===== src/rtl/ctrl_arb_pkg.sv =====
// Shared definitions for the control-source arbiter: FSM encoding and button bit positions.
package ctrl_arb_pkg;

   typedef enum logic [1:0] {
      ST_IDLE     = 2'd0,
      ST_OWNED    = 2'd1,
      ST_HANDOVER = 2'd2
   } arb_state_e;

   localparam int BTN_U = 0;
   localparam int BTN_D = 1;
   localparam int BTN_L = 2;
   localparam int BTN_R = 3;

endpackage


===== src/rtl/src_activity_det.sv =====
// Per-source activity flag: any button pulse, or the set level differing from last cycle.
module src_activity_det #(
   parameter int BTN_W = 4
) (
   input  logic             clk_i,
   input  logic             rst_ni,
   input  logic             set_i,
   input  logic [BTN_W-1:0] btn_i,
   output logic             act_o
);

   logic set_q;

   always_ff @(posedge clk_i or negedge rst_ni) begin
      if (!rst_ni) set_q <= 1'b0;
      else         set_q <= set_i;
   end

   assign act_o = (|btn_i) | (set_i ^ set_q);

endmodule


===== src/rtl/ctrl_src_arbiter.sv =====
// Registered N-way control-source arbiter (manual select / auto ownership with hold timer).
// Build option CTRL_ARB_PREEMPT_EN: local source 0 preempts any other auto-mode owner.
module ctrl_src_arbiter
   import ctrl_arb_pkg::*;
#(
   parameter int NUM_SRC  = 2,
   parameter int MODE_W   = 5,
   parameter int BTN_W    = 4,
   parameter int HOLD_CYC = 100_000_000,
   parameter int SEL_W    = (NUM_SRC > 1) ? $clog2(NUM_SRC) : 1
) (
   input  logic                      iClk,
   input  logic                      iRst_n,
   input  logic                      iAuto,
   input  logic [SEL_W-1:0]          iSel,
   input  logic [NUM_SRC-1:0]        iSrc_Set,
   input  logic [NUM_SRC*MODE_W-1:0] iSrc_Mode,
   input  logic [NUM_SRC*BTN_W-1:0]  iSrc_Btn,
   output logic                      oSet,
   output logic [MODE_W-1:0]         oMode,
   output logic [BTN_W-1:0]          oBtn,
   output logic [SEL_W-1:0]          oSel,
   output logic                      oLocked,
   output logic                      oSwitch
);

   localparam int               TMR_W     = (HOLD_CYC > 2) ? $clog2(HOLD_CYC) : 1;
   localparam int               NSLOT     = 1 << SEL_W;
   localparam logic [TMR_W-1:0] RELOAD    = TMR_W'(HOLD_CYC - 1);
   localparam logic [SEL_W:0]   NUM_SRC_L = (SEL_W + 1)'(NUM_SRC);

   // Source views padded to a power of two so the owner index always addresses a real slot.
   logic [NSLOT-1:0]             src_set, src_act;
   logic [NSLOT-1:0][MODE_W-1:0] src_mode;
   logic [NSLOT-1:0][BTN_W-1:0]  src_btn;

   for (genvar k = 0; k < NSLOT; k++) begin : g_src
      if (k < NUM_SRC) begin : g_real
         assign src_set[k]  = iSrc_Set[k];
         assign src_mode[k] = iSrc_Mode[k*MODE_W +: MODE_W];
         assign src_btn[k]  = iSrc_Btn[k*BTN_W +: BTN_W];
         src_activity_det #(.BTN_W(BTN_W)) u_det (
            .clk_i  (iClk),
            .rst_ni (iRst_n),
            .set_i  (iSrc_Set[k]),
            .btn_i  (iSrc_Btn[k*BTN_W +: BTN_W]),
            .act_o  (src_act[k])
         );
      end else begin : g_pad
         assign src_set[k]  = 1'b0;
         assign src_mode[k] = '0;
         assign src_btn[k]  = '0;
         assign src_act[k]  = 1'b0;
      end
   end

   arb_state_e        state_q, state_d;
   logic [SEL_W-1:0]  sel_q, sel_d, cand, ho_tgt;
   logic [TMR_W-1:0]  timer_q, timer_d;
   logic              set_q, set_d, locked_q, locked_d, switch_q, switch_d;
   logic [MODE_W-1:0] mode_q, mode_d;
   logic [BTN_W-1:0]  btn_q, btn_d;
   logic              auto_q, go_ho, sel_ok, preempt;

   always_comb begin
      state_d  = state_q;
      sel_d    = sel_q;
      timer_d  = timer_q;
      set_d    = src_set[sel_q];
      mode_d   = src_mode[sel_q];
      btn_d    = src_btn[sel_q];
      switch_d = 1'b0;
      go_ho    = 1'b0;
      ho_tgt   = sel_q;
      sel_ok   = ({1'b0, iSel} < NUM_SRC_L);
      preempt  = 1'b0;
`ifdef CTRL_ARB_PREEMPT_EN
      preempt  = src_act[0] && (sel_q != '0);
`endif
      cand = '0;
      for (int k = NUM_SRC - 1; k >= 0; k--) begin
         if (src_act[k]) cand = SEL_W'(k);
      end

      if (!iAuto) begin
         timer_d = '0;
         if (state_q != ST_HANDOVER && sel_ok && iSel != sel_q) begin
            go_ho  = 1'b1;
            ho_tgt = iSel;
         end else begin
            state_d = ST_IDLE;
         end
      end else if (!auto_q) begin
         state_d = ST_OWNED;
         timer_d = RELOAD;
      end else begin
         unique case (state_q)
            ST_IDLE: begin
               if (|src_act) begin
                  if (cand == sel_q) begin
                     state_d = ST_OWNED;
                     timer_d = RELOAD;
                  end else begin
                     go_ho  = 1'b1;
                     ho_tgt = cand;
                  end
               end
            end
            ST_OWNED: begin
               // Owner activity beats expiry; everyone else is dropped unless preempting.
               if (preempt) begin
                  go_ho  = 1'b1;
                  ho_tgt = '0;
               end else if (src_act[sel_q]) begin
                  timer_d = RELOAD;
               end else if (timer_q == '0) begin
                  state_d = ST_IDLE;
               end else begin
                  timer_d = timer_q - TMR_W'(1);
               end
            end
            ST_HANDOVER: begin
               state_d = ST_OWNED;
               timer_d = RELOAD;
            end
            default: state_d = ST_IDLE;
         endcase
      end

      // Handover cycle: new index out, buttons muted, level/mode frozen.
      if (go_ho) begin
         state_d  = ST_HANDOVER;
         sel_d    = ho_tgt;
         btn_d    = '0;
         set_d    = set_q;
         mode_d   = mode_q;
         switch_d = 1'b1;
      end
      locked_d = (state_d == ST_OWNED);
   end

   // auto_q resets high so that auto mode at reset release starts in IDLE, not as a 0->1 edge.
   always_ff @(posedge iClk or negedge iRst_n) begin
      if (!iRst_n) begin
         state_q  <= ST_IDLE;
         sel_q    <= '0;
         timer_q  <= '0;
         set_q    <= 1'b0;
         mode_q   <= '0;
         btn_q    <= '0;
         locked_q <= 1'b0;
         switch_q <= 1'b0;
         auto_q   <= 1'b1;
      end else begin
         state_q  <= state_d;
         sel_q    <= sel_d;
         timer_q  <= timer_d;
         set_q    <= set_d;
         mode_q   <= mode_d;
         btn_q    <= btn_d;
         locked_q <= locked_d;
         switch_q <= switch_d;
         auto_q   <= iAuto;
      end
   end

   assign oSet    = set_q;
   assign oMode   = mode_q;
   assign oBtn    = btn_q;
   assign oSel    = sel_q;
   assign oLocked = locked_q;
   assign oSwitch = switch_q;

endmodule

===== config.mk =====
export PLATFORM = asap7
export DESIGN_NAME = ctrl_src_arbiter
export DESIGN_NICKNAME = d
export VERILOG_FILES = /design/src/rtl/ctrl_arb_pkg.sv /design/src/rtl/src_activity_det.sv /design/src/rtl/ctrl_src_arbiter.sv
export SDC_FILE = /design/constraint.sdc
export NUM_CORES = 1
export LEC_CHECK = 0
export BUFFER_PORTS_ARGS = -buffer_cell BUFx2_ASAP7_75t_R
export CORE_UTILIZATION = 45
export CORNER = TC
export CTS_CLUSTER_DIAMETER = 40
export DETAILED_ROUTE_END_ITERATION = 8
export PLACE_DENSITY = 0.63
export SYNTH_ARGS = -nofsm -noshare
export SYNTH_HDL_FRONTEND = slang
export SYNTH_SLANG_ARGS = --single-unit

===== constraint.sdc =====
# times in ps, capacitances in fF
create_clock -name iClk -period 459 [get_ports iClk]
set_input_delay 45.9 -clock iClk [delete_from_list [all_inputs] [get_ports iClk]]
set_output_delay 45.9 -clock iClk [all_outputs]
set_load 0.5 [all_outputs]

==> results of run 1 <==
[layout make-up]
class / instances / share of cell area
Sequential cell: 43 / 0.340
Timing Repair Buffer: 42 / 0.0645
Clock inverter: 1 / 0.00182
Inverter: 38 / 0.0359
Tie cell: 43 / 0.0392
Tap cell: 70 / 0.0426
Clock buffer: 7 / 0.0134
Multi-Input combinational cell: 216 / 0.463
[flip-flops by register name, indices dropped and copies added (netlist names)]
signal and cells:
auto_q 1, timer_q 27, state_q 2, oSel 1
g_src.g_real.u_det.set_q 2, oSet 1, oMode 5, oBtn 4
[critical path, stage by stage (launching register included)]
cell and delay [ps]:
DFFASRHQNx1_ASAP7_75t_R 70, BUFx3_ASAP7_75t_R 40, XNOR2x2_ASAP7_75t_R 43, OA21x2_ASAP7_75t_R 17
AO32x1_ASAP7_75t_R 88, NAND2x1_ASAP7_75t_R 31, OA21x2_ASAP7_75t_R 26
[layout by cell type (no fill, tap or decap), drive strengths merged, types with 2 or more instances in the layout]
| master | instances |
|---|---|
| BUF | 49 |
| DFFASRHQN | 43 |
| TIEHI | 43 |
| INV | 39 |
| NAND2 | 23 |
| AO21 | 22 |
| OA21 | 21 |
| OA211 | 21 |
| AND4 | 21 |
| AND3 | 19 |
| AND2 | 18 |
| OR3 | 14 |
| AOI21 | 9 |
| OR4 | 8 |
| NOR2 | 7 |
| AND5 | 7 |
| XNOR2 | 6 |
| OR5 | 4 |
| OAI22 | 4 |
| OR2 | 3 |
| OAI21 | 3 |
| AO32 | 2 |
| AOI211 | 2 |
[per-stage QoR]
stage	utilization	instances	power (W)	setup WS [ps]	instance area, sq um
final	0.531	460	0.000339	120	47.9
after global routing	0.531	460	0.000354	106	47.9
after detailed placement	0.519	448	0.000282	122	46.9
after CTS	0.529	458	0.000341	119	47.8
after global placement	0.519	448	0.000281	124	46.9
after floorplan	-	356	0.000252	135	43.5
[synth_stat cells (6+ instances only)]
cell                     instances
DFFASRHQNx1_ASAP7_75t_R         43
INVx1_ASAP7_75t_R               34
AO21x1_ASAP7_75t_R              22
NAND2x1_ASAP7_75t_R             21
OA211x2_ASAP7_75t_R             21
OA21x2_ASAP7_75t_R              21
AND2x2_ASAP7_75t_R              18
AND3x1_ASAP7_75t_R              17
AND4x1_ASAP7_75t_R              17
OR3x1_ASAP7_75t_R               11
AOI21x1_ASAP7_75t_R              9
BUFx3_ASAP7_75t_R                8
OR4x1_ASAP7_75t_R                8
AND5x1_ASAP7_75t_R               7
NOR2x1_ASAP7_75t_R               7
BUFx2_ASAP7_75t_R                6
XNOR2x2_ASAP7_75t_R              6
[where the power goes]
| part | switching [W] | leakage, nW | internal, W |
|---|---|---|---|
| logic | 0.0000702 | 24.6 | 0.0000731 |
| registers | 0.0000181 | 7.32 | 0.000117 |
| clock network | 0.0000372 | 0.819 | 0.0000234 |
| total | 0.000125 | 32.8 | 0.000214 |
[final timing paths]
check,start,end,slack [ps],depth (start not counted)
hold / removal,iSrc_Btn[5],oBtn[1],6,3
hold reg to reg,timer_q[25],timer_q[25],62,1
max in group asynchronous,iRst_n,auto_q,347,1
setup reg to reg,oSel,oMode[2],120,6
setup / recovery,oSel,oMode[2],120,6
min in group asynchronous,iRst_n,oMode[1],18,1
[cell families (layout without fill, tap and decap cells)]
logic type,count (synthesis),in the layout,share of synthesized area
AND/OR/NAND/NOR,124,124,0.284
AO/OA/AOI/OAI,86,86,0.225
buffers and inverters,54,88,0.0749
flip-flops,43,43,0.391
XOR/XNOR,6,6,0.0231
other,1,43,0.00105
[metal layers]
layer / wire, um / up-vias / GRT usage
M7: 0 / - / 0
M6: 0 / 0 / 0
M5: 39 / 0 / 0.0233
M3: 410 / 169 / 0.155
M4: 55 / 37 / 0.0177
M1: - / 1238 / -
M2: 365 / 1859 / 0.195
==> results.md, run 1 <==
- The flow ran to the end, and the final reports show no timing, DRC or antenna violations.
- The die boundary width is 11.6 um.
- The multi-input combinational cells in the finished layout cover a total of between 20 and 25 sq um.
- In this run the vertical extent of the chip is roughly 12 um.
- The flip-flop cell with the highest count after synthesis is DFFASRHQNx1_ASAP7_75t_R.
- VDD sags by at most roughly 2.6 mV.
- The number of different library cells used by synthesis comes to 33.
- The leakage power figure is 32.8 nW.
- The min-delay analysis places its worst path in the category primary input to register.
- Based on the critical path, the design can be clocked at up to 2950 MHz.
- Of the available clock period, the critical path in the final layout requires 0.739.
- For the pin with the worst max-slew slack, the measured transition is 202 ps.
- The count of final max-slew check failures is 0.
- In this run, the number of DRC markers left after iteration 0 of detailed routing was 100.
- The routability congestion estimate is 0.573.
- The via count is 3303.
- The first global-routing pass estimated 1430 um of wire.
- The time the worst path needs with I/O delays and setup is 339 ps.
- The dominant cell type by area after synthesis is DFFASRHQNx1_ASAP7_75t_R.
- Of the synthesized area, sequential elements account for 0.391.
- Setup repair after global routing left no endpoint under its margin.
- The total grt overflow is 0.
- Ranked by total cell area, the synthesized netlist is headed by DFFASRHQNx1_ASAP7_75t_R (39%), OA211x2_ASAP7_75t_R (5.9%), OA21x2_ASAP7_75t_R (5.1%).
- The post-detailed-route DRC marker count is 0.
- The arrival time of the worst setup path is 377 ps.
- The count of nets left with antenna violations once routing finished came out at 0.
- The pre-antenna-repair detailed-routing pass consisted of 3 iterations.
- The fraction of layout cells with a size suffix above 1 is 0.349.
- Synthesis produced a netlist whose cell count is 314.
- The sequential cell area in the final layout is 16.3 sq um.
- The H-tree was split into 2 levels.
- The per-cell via count in the routed design is 7.18.
- The number of nets in the final layout is 413.
- For the worst setup path, the data required time is 497 ps.
- The total CTS buffers is 5.
- The critical path is of the register to register type.
- The number of rows created at floorplan is 35.
- The worst pin sits at a relative slew slack of 0.368.
- The number of global-route vias before repair came to 3033.
- The endpoint class of the critical path is a register.
- The largest fanout on the critical path is 19.
- Setup violations remaining at the end of the flow were counted as 0.
- The clock input transition at the sequential cells of the worst setup and hold paths is 43 ps.
- After synthesis the netlist holds a flip-flop and latch count of 43.
- The clock reaches the later pin of the worst-skew pair after 57 ps.
- The number of antenna diodes in the final layout is 0.
- The buffers inserted during post-CTS setup optimization is 0.
- The routed design has 871 um of wire.
- The number of failing hold endpoints at the final stage is 0.
- For this design the top-level I/O count stands at 37.
- The clock sink count is 43.
- The final-layout fill cell count is 521.
- The number of synthesis warnings is 1.
- The region available for standard cell placement spans 90.3 sq um.
- The clock root buffer is BUFx2_ASAP7_75t_R.
- The pin count of the biggest net entering global routing is 44.
- During placement, the flow inserted port buffers numbering 36.
- The category of the worst setup path launch point is a register.
- TritonCTS built the clock tree.
- For this run, the total global-route usage over all layers was measured as 0.0800.
- The deepest clock path buffer count is 2.
- After detailed routing, the average wire length per cell comes to around 1.9 um.
- Detailed placement ended at an HPWL of roughly 620 um.
- The total die area is 135 sq um.
- The max-cap check violation count is 0.
- The power density relative to cell area is approximately 7100 mW/mm^2.
- Once the clock tree was built, the resizer swapped 0 gates to a different size.
- The post-synthesis average cell area is 0.133 sq um.
- The number of buffers inserted for hold repair after clock tree synthesis is 2.
- The final hold slack is 5.90 ps.
- The async set-or-reset flop fraction in the synthesized netlist is 1.00.
- The initial utilization of the core area, before any placement, comes to 0.461.
- The synthesized cell area is 41.6 sq um.
- The maximum clock skew at final layout is 6.94 ps.
- Compared with the post-synthesis result, the final layout area differs by 15.1%.
- Adding up every negative setup slack in the final design gives 0 ps.
- The area share of the largest cell type after synthesis is 0.391.
(Power assumes the default switching activity.)
==> run 2: changes to the inputs <==
==> constraint.sdc (replaced) <==
# times in ps, capacitances in fF
create_clock -name iClk -period 320 [get_ports iClk]
set_input_delay 32 -clock iClk [delete_from_list [all_inputs] [get_ports iClk]]
set_output_delay 32 -clock iClk [all_outputs]
set_load 0.5 [all_outputs]
==> run 2 against run 1 <==
  * Utilization rose by 4.1 points
  * Die area unchanged
  * First-iteration DRC count is 12% lower
  * Via count grew 4.5%
  * Sequential share of layout area down 2.4 points
  * Largest cell class unchanged
  * Critical path type unchanged
  * Clock power is 16% higher
  * Largest power group unchanged
  * Worst setup slack lost 110 ps
==> results.md, run 2 (synthesis gave the netlist of run 1 again) <==
- The sum of negative setup slack is 0 ps (unchanged).
- The die boundary width was 11.6 um (unchanged).
- The setup violation total in the final timing report is 0 (unchanged).
- The cell with the most instances on the worst path is AND5x1_ASAP7_75t_R.
- The number of antenna cells inserted is 0 (unchanged).
- The critical path goes through BUFx3 > AND5x1 > AND5x1 > AND4x1 > NAND2x1 > AND5x1 > OR3x2.
- The switching power of the nets is 0.000181 W (+44%).
- The most critical setup path has its startpoint at timer_q[12].
- The area growth from synthesis to layout is 24.0%.
- The top cell types in the final layout, fill and taps aside, are BUFx2_ASAP7_75t_R (54), DFFASRHQNx1_ASAP7_75t_R (43), TIEHIx1_ASAP7_75t_R (43).
- The total grt overflow is 0 (unchanged).
- The headroom to the max-slew limit is 0.375 (+0.00727).
- The post-route clock period utilization is 0.980 (+0.241).
- The residual antenna-violating net count after detailed routing is 0 (unchanged).
- The placed instance count is 478 (+6.7%).
- The number of flip-flops under the largest register name is 27 (unchanged).
- The cell sitting at the root of the clock tree is a BUFx2_ASAP7_75t_R.
- The wire length of the first global-routing pass is 1490 um (+4.6%).
- The total die area is 135 sq um (unchanged).
- The total detailed-routing wirelength was 921 um (+5.7%).
- The internal cell power was 0.000314 W (+47%).
- The clock sink count is 43 (unchanged).
- The maximum clock skew at final layout came to 7.05 ps (+0.101 ps).
- The initial core utilization was 0.461 (unchanged).
- The largest stage delay on the critical path is 70 ps (-19 ps).
- The count of input and output buffers is 36 (unchanged).
- The power share of the combinational group is 0.472 (+0.050).
- The library cell contributing the largest single delay on the critical path is DFFASRHQNx1_ASAP7_75t_R.
- The required time of the worst setup path was 371 ps (-126 ps).
- The time the worst path needs with I/O delays and setup came to 313 ps (-25.6 ps).
- The number of nets in the final layout was 455 (+10%).
- The per-cell via count in the routed design is 6.89 (-4.1%).
- The upper clock frequency limit is 3190 MHz (+8.2%).
- The power density relative to cell area is 9580 mW/mm^2 (+35%).
- The via count came to 3450 (+4.5%).
- The half-perimeter wire length after detailed placement was 681 um (+9.0%).
- The largest fanout on the critical path is 3 (-16).
- The average routed wire per standard cell is 1.84 um (-2.9%).
- The TritonCTS clock tree is built.
- The count of final max-slew check failures came to 0 (unchanged).
- The switching share of power was 0.366 (-0.00352).
- timer_q holds more flip-flops than any other register.
- The clock input transition at the sequential cells of the worst setup and hold paths is 38 ps (-5 ps).
- The total CTS buffers came to 5 (unchanged).
- The number of DRC markers after the initial detailed-route iteration is 88 (-12%).
- The startpoint identified for the worst register-to-register timing path is timer_q[12].
- The fraction of layout cells with a size suffix above 1 is 0.413 (+0.0643).
- The path class of the tightest hold or removal check is primary input to asynchronous set/reset pin.
- The insertion delay to the later sink of the worst-skew pair is 55 ps (-2 ps).
- The I/O pin total is 37 (unchanged).
- The pin count of the biggest net entering global routing is 44 (unchanged).
- Leaving out fill and tap cells, the most frequent cell in the layout is BUFx2_ASAP7_75t_R.
- The number of global-route vias before repair is 3192 (+5.2%).
- The critical setup path kind is register to register.
- The max-cap check violation count was 0 (unchanged).
- The die outline height is 11.6 um (unchanged).
- The overall track demand over capacity in global routing is 0.0835 (+0.00351).
- The total iterations of the first detailed-routing run is 4 (+1).
- The deepest clock path buffer count is 2 (unchanged).
- The worst setup path is captured at a register.
- The total core area is 90.3 sq um (unchanged).
- The routability congestion estimate is 0.572 (-0.12%).
- The number of failing hold endpoints at the final stage was 0 (unchanged).
- The run finished with clean final reports.
- The leakage power figure is 38.7 nW (+18%).
- The post-detailed-route DRC marker count is 0 (unchanged).
- The final-layout fill cell count came to 520 (-0.19%).
- The H-tree level count came to 2 (unchanged).
- The sequential power share is 0.385 (-0.014).
- The arrival time of the worst setup path is 365 ps (-12 ps).
- The worst setup path is launched from a register.
- The number of standard cells in the layout, taps in and fillers out was 501 (+8.9%).
- The proportion of power drawn by the clock network is 0.143 (-0.035).
- The transition time at the pin with the least slew margin was 200 ps (-2.33 ps).
- The worst vdd rail ir drop is 3.79 mV (+44%).
- The number of rows created at floorplan came to 35 (unchanged).
- Setup repair after global routing left no endpoint under its margin.
==> run 2: power by group through the flow <==
stage / combinational, W / clock, W / sequential [W]
finish: 0.000234 / 0.0000705 / 0.000191
global route: 0.000248 / 0.0000767 / 0.000193
CTS: 0.000236 / 0.0000720 / 0.000191
detailed placement: 0.000225 / 0 / 0.000196
global placement: 0.000224 / 0 / 0.000195
floorplan: 0.000168 / 0 / 0.000193
==> run 2: layout make-up <==
cell class	count	area, sq um	area share
flip-flops and latches	43	16.3	0.316
multi-input cells	217	22.5	0.436
well taps	70	2.04	0.0395
clock buffers	6	0.437	0.00847
repair buffers	83	6.68	0.129
inverters	38	1.72	0.0333
clock inverters	1	0.0729	0.00141
tie cells	43	1.88	0.0364
==> run 2: critical path: cells and delay by family, from the launching register on <==
kind                   cells  cell delay, ps
DFF                        1              70
buffers and inverters      1              24
and+or+nand+nor            6             218
==> run 2: repair_timing <==
item / in CTS / in global routing
hold buffers: 12 / 0
gates cloned: 0 / 1
endpoints found under the setup margin: 2 / 10
pin swaps: 0 / 1
endpoints found under the hold margin: 6 / 0
setup buffers: 1 / 2
gates resized for setup: 0 / 1
==> run 2: metal layers <==
| layer | global-route usage | vias up | wire (um) |
|---|---|---|---|
| M1 | - | 1322 | - |
| M5 | 0.0168 | 0 | 28 |
| M2 | 0.203 | 1883 | 361 |
| M6 | 0 | 0 | 0 |
| M7 | 0 | - | 0 |
| M3 | 0.164 | 210 | 438 |
| M4 | 0.0251 | 35 | 92 |
==> run 2: through the flow <==
step | power (W) | util | setup slack (ps) | area, sq um | hold slack, ps
floorplan | 0.000361 | - | 0.995 | 43.7 | 5.33
global placement | 0.000418 | 0.552 | 6.24 | 49.8 | 40.5
detailed placement | 0.000421 | 0.552 | 0.500 | 49.8 | 40.8
CTS | 0.000498 | 0.568 | 2.28 | 51.3 | 3.97
global route | 0.000517 | 0.572 | 1.69 | 51.6 | 1.61
finish | 0.000495 | 0.572 | 6.53 | 51.6 | 4.78
==> run 2: worst paths after layout <==
kind	to	slack (ps)	depth (start not counted)
max in group asynchronous	auto_q	234	1
min reg2reg	timer_q[25]	59	1
min	oMode[2]	5	1
max reg2reg	timer_q[11]	7	7
max	timer_q[11]	7	7
min in group iClk	auto_q	6	2
==> run 3: changes to the inputs <==
--- a/config.mk
+++ b/config.mk
@@ -8,9 +8,11 @@
 export BUFFER_PORTS_ARGS = -buffer_cell BUFx2_ASAP7_75t_R
 export CORE_UTILIZATION = 45
 export CORNER = TC
+export CTS_BUF_LIST = BUFx4_ASAP7_75t_R
 export CTS_CLUSTER_DIAMETER = 40
 export DETAILED_ROUTE_END_ITERATION = 8
 export PLACE_DENSITY = 0.63
 export SYNTH_ARGS = -nofsm -noshare
 export SYNTH_HDL_FRONTEND = slang
 export SYNTH_SLANG_ARGS = --single-unit
+export TNS_END_PERCENT = 100
==> run 3 against run 2 <==
  * Cell area about the same
  * Clock skew fell by 2.5 ps
  * Power rose by 3.2%
  * Global-route usage about the same
  * Count of clock-buffer cells in the layout unchanged
  * Utilization barely moved
  * Flip-flop and latch count stayed put
  * Register-to-register slack worse by 2 ps
  * Maximum frequency is 0.53% lower
  * Die area is the same
  * Sequential power barely moved
  * Critical path type unchanged
  * Highest routed layer unchanged
==> results.md, run 3 (synthesis gave the netlist of run 1 again) <==
- The flow ran to the end, and the final reports show no timing, DRC or antenna violations.
- The time the worst path needs with I/O delays and setup is 315 ps (+1.68 ps).
- The most common library cell in the layout ignoring fill and taps is BUFx2_ASAP7_75t_R.
- The number of failing hold endpoints at the final stage is 0 (unchanged).
- The total of cells resized after clock tree synthesis is 0 (unchanged).
- The initial core utilization came to 0.461 (unchanged).
- The wire length of the first global-routing pass was 1500 um (+0.20%).
- Ranked by flip-flop count, first place goes to timer_q.
- The worst reg2reg path endpoint is timer_q[1].
- The post-detailed-route DRC marker count was 0 (unchanged).
- The H-tree level count is 2 (unchanged).
- The power density relative to cell area came to 9890 mW/mm^2 (+3.2%).
- The die boundary width is 11.6 um (unchanged).
- The arrival time of the worst setup path is 369 ps (+4 ps).
- The clock input transition at the sequential cells of the worst setup and hold paths is 24 ps (-14 ps).
- The switching share of power was 0.355 (-0.0105).
- The clock sink count came to 43 (unchanged).
- The residual antenna-violating net count after detailed routing was 0 (unchanged).
- The placed instance count is 478 (unchanged).
- The worst-case register-to-register setup slack is 5 ps (-2 ps).
- The top cell types in the final layout, fill and taps aside, are BUFx2_ASAP7_75t_R (48), DFFASRHQNx1_ASAP7_75t_R (43), TIEHIx1_ASAP7_75t_R (43).
- The deepest clock path buffer count was 2 (unchanged).
- The tree is rooted in a BUFx4_ASAP7_75t_R.
- The overall power is 0.000511 W (+3.2%).
- The critical setup path kind is register to register.
- The via count is 3446 (-0.12%).
- The multi-input logic area is 22.4 sq um (-0.65%).
- The half-perimeter wire length after detailed placement is 681 um (unchanged).
- The power share of the combinational group is 0.458 (-0.014).
- The number of standard cells in the layout, taps in and fillers out is 500 (-0.20%).
- The die outline height is 11.6 um (unchanged).
- The proportion of power drawn by the clock network is 0.168 (+0.025).
- The average routed wire per standard cell is 1.81 um (-1.8%).
- The number of antenna cells inserted is 0 (unchanged).
- The number of rows created at floorplan is 35 (unchanged).
- The total detailed-routing wirelength is 903 um (-2.0%).
- The count of input and output buffers is 36 (unchanged).
- The total iterations of the first detailed-routing run is 5 (+1).
- The required time of the worst setup path is 373 ps (+2 ps).
- The routability congestion estimate came to 0.572 (unchanged).
- The post-route clock period utilization is 0.985 (+0.00526).
- The worst vdd rail ir drop came to 3.83 mV (+1.0%).
- The I/O pin total is 37 (unchanged).
- The overall track demand over capacity in global routing is 0.0837 (+0.000156).
- The insertion delay to the later sink of the worst-skew pair came to 57 ps (+2 ps).
- The total grt overflow is 0 (unchanged).
- The leakage power figure is 38.9 nW (+0.51%).
- The number of nets in the final layout is 454 (-0.22%).
- The total CTS buffers is 5 (unchanged).
- The internal cell power is 0.000329 W (+5.0%).
- The number of global-route vias before repair came to 3217 (+0.78%).
- The number of cells on the worst reg-to-reg path is 6 (-1).
- The total die area came to 135 sq um (unchanged).
- The number of flip-flops under the largest register name was 27 (unchanged).
- The number of DRC markers after the initial detailed-route iteration is 95 (+8.0%).
- STA classifies the critical path endpoint as a register.
- The largest fanout on the critical path is 19 (+16).
- The setup violation total in the final timing report came to 0 (unchanged).
- The sequential cell area in the final layout was 16.3 sq um (unchanged).
- The launch instance of the worst register-to-register path is timer_q[13].
- The sum of negative setup slack is 0 ps (unchanged).
- The final hold slack is 3.13 ps (-1.65 ps).
- The worst hold path belongs to the class primary input to asynchronous set/reset pin.
- The pin count of the biggest net entering global routing came to 44 (unchanged).
- The per-cell via count in the routed design came to 6.89 (about the same).
- The transition time at the pin with the least slew margin came to 202 ps (+1.86 ps).
- The total core area was 90.3 sq um (unchanged).
- The max-cap check violation count is 0 (unchanged).
- The switching power of the nets came to 0.000182 W (+0.28%).
- The final-layout fill cell count was 520 (unchanged).
- Setup repair after global routing could not meet its margin everywhere.
- The category of the worst setup path launch point is a register.
- The area growth from synthesis to layout was 24.1% (about the same).
- The upper clock frequency limit is 3170 MHz (-0.53%).
- The sequential power share is 0.374 (-0.011).
- The maximum clock skew at final layout came to 4.50 ps (-2.55 ps).
- The headroom to the max-slew limit came to 0.369 (-0.00582).
- The count of final max-slew check failures is 0 (unchanged).
- The fraction of layout cells with a size suffix above 1 is 0.412 (-0.00137).
- TritonCTS built the clock tree.
[run 3: changes by cell type in the layout (fill, tap and decap cells not counted)]
| cell | before | now |
|---|---|---|
| BUFx4_ASAP7_75t_R | 0 | 6 |
| BUFx2_ASAP7_75t_R | 54 | 48 |
| NAND2x2_ASAP7_75t_R | 3 | 2 |
[run 3: how the worst max path moves through the flow]
stage,start,endpoint,cells past startpoint
3_5_place_dp,timer_q[15],timer_q[8],6
6_report,timer_q[13],timer_q[1],6
4_1_cts,timer_q[15],timer_q[1],6
5_1_grt,timer_q[13],timer_q[1],6
3_3_place_gp,timer_q[15],timer_q[9],6
2_1_floorplan,timer_q[13],timer_q[8],7
[run 3: per-stage QoR]
stage	setup slack, ps	area [sq um]	util
after global routing	-1.27	51.7	0.572
final	4.85	51.7	0.572
after floorplan	0.995	43.7	-
after global placement	6.24	49.8	0.552
after CTS	1.15	51.4	0.569
after detailed placement	0.500	49.8	0.552
[run 3: power by group through the flow]
stage | Sequential (W) | Clock (W) | Combinational [W]
2_1_floorplan | 0.000193 | 0 | 0.000168
3_3_place_gp | 0.000195 | 0 | 0.000224
3_5_place_dp | 0.000196 | 0 | 0.000225
4_1_cts | 0.000192 | 0.0000874 | 0.000235
5_1_grt | 0.000193 | 0.0000921 | 0.000248
6_report | 0.000191 | 0.0000858 | 0.000234
[run 3: worst max-delay path, stage by stage (launching register included)]
cell,delay (ps)
DFFASRHQNx1_ASAP7_75t_R,68
AND4x1_ASAP7_75t_R,44
AND5x2_ASAP7_75t_R,47
AND4x2_ASAP7_75t_R,42
NAND2x2_ASAP7_75t_R,28
OA211x2_ASAP7_75t_R,49
OA211x2_ASAP7_75t_R,32
[run 3: routing by layer]
metal | vias to the layer above | wire length (um) | global-route usage | part of all wire
M4 | 35 | 95 | 0.0254 | 0.11
M6 | 0 | 0 | 0 | 0
M1 | 1319 | - | - | -
M5 | 0 | 27 | 0.0168 | 0.030
M3 | 236 | 433 | 0.164 | 0.48
M7 | - | 0 | 0 | 0
M2 | 1856 | 346 | 0.203 | 0.38
[run 3: what timing repair did]
item / 4_1_cts / 5_1_grt
setup endpoints to repair: 0 / 10
setup buffers: 0 / 3
endpoints found under the hold margin: 6 / 0
hold buffers: 12 / 0
[run 3: layout make-up]
cell class,instances,area share
Multi-Input combinational cell,216,0.433
Sequential cell,43,0.316
Timing Repair Buffer,83,0.129
Tap cell,70,0.0395
Tie cell,43,0.0364
Inverter,38,0.0333
Clock buffer,6,0.0119
Clock inverter,1,0.00141
